**src/rtl/sata_dma_stream_arbiter.sv**
```systemverilog
// ============================================================================
// sata_dma_stream_arbiter: two-channel round-robin packet arbiter feeding the
// DMA resync buffer write port. Optional macro: SATA_DMA_ARB_STAT_EN.
// Revision: 1.0
// ============================================================================
`default_nettype none

module sata_dma_stream_arbiter #(
  parameter int DWIDTH = 32,
  parameter int MAXLEN = 256
) (
  input  logic              clk,
  input  logic              reset,
  input  logic [DWIDTH-1:0] in0_dat,
  input  logic              in0_eop,
  input  logic              in0_val,
  output logic              in0_rdy,
  input  logic [DWIDTH-1:0] in1_dat,
  input  logic              in1_eop,
  input  logic              in1_val,
  output logic              in1_rdy,
  output logic [DWIDTH-1:0] out_dat,
  output logic              out_eop,
  output logic              out_val,
  input  logic              out_rdy,
  output logic [1:0]        grant,
  output logic [1:0]        trunc_err,
  input  logic              trunc_clr,
  output logic [15:0]       pkt_cnt0,
  output logic [15:0]       pkt_cnt1
);

  localparam int LENW = $clog2(MAXLEN);
  localparam logic [LENW-1:0] LEN_LAST = LENW'(MAXLEN - 1);

  // Encoding chosen so the state register doubles as the one-hot grant.
  localparam logic [1:0] S_IDLE = 2'b00;
  localparam logic [1:0] S_OWN0 = 2'b01;
  localparam logic [1:0] S_OWN1 = 2'b10;

  logic [1:0]      state_q, state_d;
  logic            rr_q, rr_d;
  logic [LENW-1:0] len_q, len_d;
  logic [1:0]      trunc_q, trunc_d;
  logic            len_last, sel_eop, xfer, eop_xfer;

  assign len_last  = (len_q == LEN_LAST);
  assign xfer      = out_val & out_rdy;
  assign eop_xfer  = xfer & out_eop;
  assign grant     = state_q;
  assign trunc_err = trunc_q;

  always_ff @(posedge clk) begin
    if (!reset) begin
      state_q <= S_IDLE;
      rr_q    <= 1'b0;
      len_q   <= '0;
      trunc_q <= 2'b00;
    end else begin
      state_q <= state_d;
      rr_q    <= rr_d;
      len_q   <= len_d;
      trunc_q <= trunc_d;
    end
  end

  always_comb begin
    state_d = state_q;
    rr_d    = rr_q;
    len_d   = len_q;
    trunc_d = trunc_clr ? 2'b00 : trunc_q;
    case (state_q)
      S_IDLE: begin
        if (in0_val && in1_val) state_d = rr_q ? S_OWN1 : S_OWN0;
        else if (in0_val)       state_d = S_OWN0;
        else if (in1_val)       state_d = S_OWN1;
      end
      S_OWN0, S_OWN1: begin
        if (eop_xfer) begin
          state_d = S_IDLE;
          len_d   = '0;
          rr_d    = (state_q == S_OWN0);
          // A forced end without the source's eop marks a truncation; set beats clear.
          if (len_last && !sel_eop) trunc_d[state_q[1]] = 1'b1;
        end else if (xfer && !len_last) begin
          len_d = len_q + 1'b1;
        end
      end
      default: state_d = S_IDLE;
    endcase
  end

  always_comb begin
    out_dat = '0;
    out_val = 1'b0;
    sel_eop = 1'b0;
    in0_rdy = 1'b0;
    in1_rdy = 1'b0;
    case (state_q)
      S_OWN0: begin
        out_dat = in0_dat;
        out_val = in0_val;
        sel_eop = in0_eop;
        in0_rdy = out_rdy;
      end
      S_OWN1: begin
        out_dat = in1_dat;
        out_val = in1_val;
        sel_eop = in1_eop;
        in1_rdy = out_rdy;
      end
      default: ;
    endcase
    out_eop = (state_q != S_IDLE) && (sel_eop || len_last);
  end

`ifdef SATA_DMA_ARB_STAT_EN
  logic [15:0] cnt0_q, cnt1_q;

  always_ff @(posedge clk) begin
    if (!reset) begin
      cnt0_q <= 16'd0;
      cnt1_q <= 16'd0;
    end else if (eop_xfer) begin
      if (state_q == S_OWN0) cnt0_q <= cnt0_q + 16'd1;
      if (state_q == S_OWN1) cnt1_q <= cnt1_q + 16'd1;
    end
  end

  assign pkt_cnt0 = cnt0_q;
  assign pkt_cnt1 = cnt1_q;
`else
  assign pkt_cnt0 = 16'd0;
  assign pkt_cnt1 = 16'd0;
`endif

endmodule

`default_nettype wire

```
**config.mk**
```make
export PLATFORM = ihp-sg13g2
export DESIGN_NAME = sata_dma_stream_arbiter
export DESIGN_NICKNAME = d
export VERILOG_FILES = /design/src/rtl/sata_dma_stream_arbiter.sv
export SDC_FILE = /design/constraint.sdc
export NUM_CORES = 1
export LEC_CHECK = 0
export BUFFER_PORTS_ARGS = -buffer_cell sg13g2_buf_2
export CAP_MARGIN = 20
export CELL_PAD_IN_SITES_DETAIL_PLACEMENT = 0
export CELL_PAD_IN_SITES_GLOBAL_PLACEMENT = 2
export CORE_MARGIN = 22
export CORE_UTILIZATION = 18
export DETAILED_ROUTE_END_ITERATION = 8
export PLACE_DENSITY_LB_ADDON = 0.1
export SETUP_SLACK_MARGIN = 0.15
export SLEW_MARGIN = 20
export SYNTH_ARGS = -nofsm -noshare
export SYNTH_HDL_FRONTEND = slang
export SYNTH_SLANG_ARGS = --single-unit
```
**constraint.sdc**
```tcl
create_clock -name clk -period 1.3 [get_ports clk]
set_input_delay 0.065 -clock clk [delete_from_list [all_inputs] [get_ports clk]]
set_output_delay 0.065 -clock clk [all_outputs]
set_load 0.1 [all_outputs]
```
==> impl_metrics.py, run 1 <==
metrics = {
    "die": {
        "start_util": 0.185,
        "core_sq_um": 12300,
        "ios": 144,
        "nWellTaps": 0,
        "die_w_um": 156,
        "dieArea_sq_um": 24400,
        "rows": 29,
        "die_h_um": 156,
    },
    "layout": {
        "layout_commonest_cell": "buf_2",
        "nNetsFinal": 416,
        "antenna_cells": 0,
        "fin_area_sq_um": 5030,
        "layout_common_cells": "buf_2, a22oi_1, tielo, buf_16, inv_4",
        "drive_above_1_share": 0.510,
        "stdcell_count": 343,
        "areaGrowthSynthToFinish_pct": 123,
        "nFillCells": 778,
    },
    "worst_setup_path": {
        "rr_worst_depth": 5,
        "rrSetupSlack_ns": 0.22,
        "worst_setup_path_start_kind": "register",
        "crit_arrival_ns": 1.03,
        "slowest_delay_ns": 0.21,
        "crit_cells": 7,
        "endpoint_kind": "output pin",
        "crit_end": "out_dat[30]",
        "critical_path.slowest_cell": "dfrbpq_2",
        "timing.rr.end": "len_q[6]",
        "reg2reg_from": "grant[1]",
        "cp.required_ns": 1.24,
        "worstSetupPathType": "reg2out",
        "path_cells": "buf_1 > nor2_2 > buf_8 > buf_4 > a22oi_1 > inv_4 > buf_16",
        "crit_fanout": 7,
        "cp-startpoint": "grant[0]",
        "path_delay_family": "buffers and inverters",
        "critPathBufInv": 5,
    },
    "sta": {
        "min_period_ns": 1.09,
        "worst_pin_slew_ns": 0.225,
        "hold_viol": 0,
        "max_slew_margin": 0.910,
        "fmax_ghz": 0.916,
        "period_share": 0.840,
        "drv_fanout": 0,
        "setup_viol": 0,
        "final_max_slew_viol_count": 0,
        "fin_ws_ns": 0.208,
        "skew_ns": 0.00354,
        "whs_ns": 0.0823,
        "rsz0062_at_grt": "yes",
    },
    "placement": {
        "dp_hpwl_um": 9250,
        "place.gp.congestion": 0.640,
        "dpl.cell_count": 322,
        "place_area_sq_um": 4710,
        "portBuffers": 111,
        "pre_cts_ws_ns": 0.148,
    },
    "clocking": {
        "cts_sinks": 13,
        "cts_root_buffer": "buf_4",
        "cts_made_buffers": 3,
        "cts_tree": "built",
        "cts.clk_slew.worst_paths_ns": 0.05,
        "htreeDepth": 1,
        "clk_latency_ns": 0.18,
        "clockBufferDepth": 2,
    },
    "logic_synthesis": {
        "synthCells": 194,
        "synth_area_sq_um": 2260,
        "synth.area.top_cells": "dfrbpq_1, a22oi_1, buf_1",
        "ys.warnings.count": 1,
        "synth_ff_type": "dfrbpq_1",
        "syn_avg_cell_area_sq_um": 11.7,
        "synth.largest_area_cell": "dfrbpq_1",
        "ys_seq_area_frac": 0.282,
        "ys_types": 24,
        "ys_ff_latch": 13,
        "synth_top_area_frac": 0.282,
    },
    "routing": {
        "routed_wl_um": 10300,
        "wl_metal2_um": 4990,
        "drtIter0Drc": 64,
        "drcViolationCount": 0,
        "routed.top_layer": "Metal4",
        "wl_metal3_um": 5110,
        "vias": 1672,
        "drt-pass1-iter-count": 4,
        "wl_metal4_um": 173,
        "avgRoutedWirePerCell_um": 29.9,
        "ant_nets": 0,
        "vias_per_cell": 4.87,
    },
    "global_routing": {
        "gr-total-overflow": 0,
        "grt_pass1_wl_um": 14200,
        "track_usage": 0.0559,
        "grt_max_degree": 9,
        "antenna_found_initial": 0,
        "grt_pass1_vias": 1759,
    },
    "run": {
        "maxCapViolCount": 0,
    },
    "power_and_ir_drop": {
        "p_leak_nw": 514,
        "p_per_area_nw_per_um2": 393,
        "ir_drop_mv": 2.75,
    },
    "outcome": {
        "status": "completed",
    },
    "worst_hold_path": {
        "hold_path.class": "in2reg",
    },
}
==> Yosys cell counts, drive strengths merged (2+ instances only) <==
cell    number
buf         43
inv         39
a22oi       33
dfrbpq      13
o21ai        9
a21oi        7
a221oi       7
nand2        5
nand2b       5
nand3b       5
or3          5
nand4        4
nor2         4
nor3         4
nand3        3
a21o         2
==> where the power goes <==
group / internal [W] / total [W] / switching (W)
sequential: 0.000550 / 0.000556 / 0.00000521
combinational: 0.000487 / 0.00125 / 0.000759
clock: 0.0000876 / 0.000177 / 0.0000894
total: 0.00112 / 0.00198 / 0.000854
==> worst min-delay path, stage by stage <==
cell and delay, ns:
buf_2 0.07, nand2_1 0.04, o21ai_1 0.06
==> per-layer routing <==
layer   up-vias  GRT usage
Metal1      899          -
Metal2      761      0.128
Metal3       12     0.0985
Metal4        0          0
Metal5        -          0
==> area by class of cell <==
type	count	area, sq um	area share
Timing Repair Buffer	145	2560	0.509
Multi-Input combinational cell	97	1070	0.212
Sequential cell	13	650	0.129
Inverter	39	383	0.0760
Tie cell	45	327	0.0649
Clock buffer	3	43.5	0.00865
Clock inverter	1	5.44	0.00108
==> kinds of logic after synthesis <==
logic type      after synthesis  synth area share
compound gates               58             0.279
xor+xnor                      1           0.00642
buf+inv                      82             0.257
flops                        13             0.282
mux                           1           0.00802
other cells                   2           0.00642
simple gates                 37             0.162
==> stage by stage <==
step | total power, W | util | TNS (ns)
global placement | 0.00176 | 0.384 | 0
floorplan | 0.00128 | - | -0.0475
finish | 0.00198 | 0.411 | 0
CTS | 0.00197 | 0.398 | 0
global route | 0.00205 | 0.411 | 0
detailed placement | 0.00177 | 0.384 | 0
==> worst min path at each step <==
stage | from | end | slack (ns) | depth (start not counted)
2_1_floorplan | in1_val | grant[1] | 0.17 | 2
3_3_place_gp | reset | grant[1] | 0.28 | 3
3_5_place_dp | trunc_clr | trunc_err[1] | 0.28 | 3
4_1_cts | trunc_clr | trunc_err[1] | 0.08 | 3
5_1_grt | reset | grant[1] | 0.08 | 3
6_report | reset | grant[1] | 0.08 | 3
==> flip-flops by register name, summed over array words and instances, names as in the netlist <==
| register | flops |
|---|---|
| grant | 2 |
| rr_q | 1 |
| len_q | 8 |
| trunc_err | 2 |
==> what timing repair did <==
action | in CTS | in global routing
resized for setup | 22 | 16
pin swaps | 6 | 21
hold buffers | 0 | 0
setup endpoints to repair | 31 | 34
setup buffers | 6 | 11
No activity file was read; power rests on OpenSTA's default activity.
==> run 2, diff against run 1 <==
Clock period 1.3 ns to 1.1 ns, I/O delays scaled along.
==> impl_metrics.py, run 2 (synthesis gave the netlist of run 1 again) <==
metrics = {
    "layout": {
        "areaGrowthSynthToFinish_pct": 148,
        "multi_input_area_sq_um": 1090,
        "regArea_sq_um": 644,
        "fin_area_sq_um": 5620,
        "layout_common_cells": "buf_2, buf_16, inv_4",
        "drive_above_1_share": 0.539,
        "largest_register": "len_q",
        "antenna_cells": 0,
        "nFillCells": 750,
        "largest_reg_flops": 8,
        "nNetsFinal": 435,
        "layout_commonest_cell": "buf_2",
    },
    "worst_setup_path": {
        "crit_fanout": 7,
        "cp.required_ns": 1.04,
        "timing.rr.end": "len_q[2]",
        "rrSetupSlack_ns": 0.02,
        "endpoint_kind": "output pin",
        "worst_setup_path_start_kind": "register",
        "reg2reg_from": "grant[0]",
        "cp-startpoint": "grant[0]",
        "crit_end": "out_dat[24]",
        "rr_worst_depth": 6,
        "worstSetupPathType": "reg2out",
        "crit_arrival_ns": 1.03,
    },
    "placement": {
        "place.gp.congestion": 0.642,
        "portBuffers": 111,
        "place_area_sq_um": 4860,
        "pre_cts_ws_ns": 0.0235,
        "dp_hpwl_um": 9230,
    },
    "clocking": {
        "cts.clk_slew.worst_paths_ns": 0.05,
        "cts_made_buffers": 3,
        "htreeDepth": 1,
        "cts_root_buffer": "buf_4",
        "clk_latency_ns": 0.18,
        "cts_sinks": 13,
        "clockBufferDepth": 2,
        "cts_tree": "built",
    },
    "global_routing": {
        "grt_pass1_vias": 1872,
        "grt_pass1_wl_um": 14600,
        "grt_max_degree": 9,
        "gr-total-overflow": 0,
        "track_usage": 0.0566,
        "antenna_found_initial": 0,
    },
    "power_and_ir_drop": {
        "p_seq_frac": 0.265,
        "power_switching_w": 0.00104,
        "p_per_area_nw_per_um2": 442,
        "p_int_w": 0.00145,
        "ir_drop_mv": 7.70,
        "p_leak_nw": 492,
        "power.share.combinational": 0.651,
        "finalPower_w": 0.00248,
        "p_clk_frac": 0.084,
        "sw_frac_of_total": 0.417,
    },
    "sta": {
        "rsz0062_at_grt": "yes",
        "setup_viol": 0,
        "hold_viol": 0,
        "max_slew_margin": 0.913,
        "fmax_ghz": 0.924,
        "skew_ns": 0.00273,
        "fin_ws_ns": 0.0175,
        "period_share": 0.984,
        "final_max_slew_viol_count": 0,
        "worst_pin_slew_ns": 0.217,
        "min_period_ns": 1.08,
        "drv_fanout": 0,
    },
    "routing": {
        "drtIter0Drc": 71,
        "avgRoutedWirePerCell_um": 28.7,
        "routed_wl_um": 10400,
        "ant_nets": 0,
        "drcViolationCount": 0,
        "vias_per_cell": 4.74,
        "vias": 1716,
        "drt-pass1-iter-count": 4,
    },
    "die": {
        "start_util": 0.185,
        "ios": 144,
        "dieArea_sq_um": 24400,
        "rows": 29,
        "core_sq_um": 12300,
        "nWellTaps": 0,
        "die_h_um": 156,
        "die_w_um": 156,
    },
    "run": {
        "maxCapViolCount": 0,
    },
    "outcome": {
        "status": "completed",
    },
    "worst_hold_path": {
        "hold_path.class": "in2reg",
    },
}
==> run 2: worst min-delay path by stage <==
stage	end	slack [ns]	depth (start not counted)	startpoint
floorplan	grant[1]	0.16	2	in1_val
global placement	trunc_err[0]	0.27	3	trunc_clr
detailed placement	trunc_err[1]	0.27	3	trunc_clr
CTS	trunc_err[1]	0.08	3	trunc_clr
global route	trunc_err[0]	0.09	3	trunc_clr
finish	trunc_err[1]	0.08	3	trunc_clr
==> run 2: final cells by class <==
class | count | share of cell area
clock inverters | 1 | 0.000969
multi-input cells | 97 | 0.194
clock buffers | 3 | 0.00775
repair buffers | 164 | 0.553
flip-flops and latches | 13 | 0.115
tie cells | 45 | 0.0581
inverters | 39 | 0.0707
==> run 2: routing by layer <==
layer | global-route usage | wire [um]
Metal5 | 0 | 0
Metal4 | 0 | 80
Metal3 | 0.0984 | 4960
Metal2 | 0.131 | 5340
==> run 2: metrics by stage <==
| stage | setup TNS (ns) | cells | util | hold slack [ns] |
|---|---|---|---|---|
| 2_1_floorplan | -1.70 | 237 | - | 0.160 |
| 3_3_place_gp | 0 | 336 | 0.396 | 0.273 |
| 3_5_place_dp | 0 | 336 | 0.396 | 0.270 |
| 4_1_cts | -0.0125 | 357 | 0.447 | 0.0762 |
| 5_1_grt | -1.21 | 362 | 0.458 | 0.0884 |
| 6_report | 0 | 362 | 0.458 | 0.0814 |
==> run 2: what timing repair did <==
action | CTS | global route
endpoints found under the setup margin | 48 | 49
setup buffers | 17 | 5
hold buffers | 0 | 0
gates cloned | 0 | 0
gates resized for setup | 60 | 12
pin swaps | 49 | 20
==> run 2: critical path, cell delays in order, from the launching register on <==
cell and delay, ns:
dfrbpq_2 0.21, buf_8 0.09, nor2_2 0.11, buf_8 0.13
buf_8 0.08, a22oi_1 0.09, inv_4 0.05, buf_16 0.09
==> run 2: power groups by stage <==
stage          registers, W  logic [W]  clock network (W)
2_1_floorplan      0.000683   0.000834                  0
6_report           0.000657    0.00162           0.000209
3_5_place_dp       0.000665    0.00144                  0
5_1_grt            0.000656    0.00167           0.000234
3_3_place_gp       0.000665    0.00144                  0
4_1_cts            0.000656    0.00159           0.000221
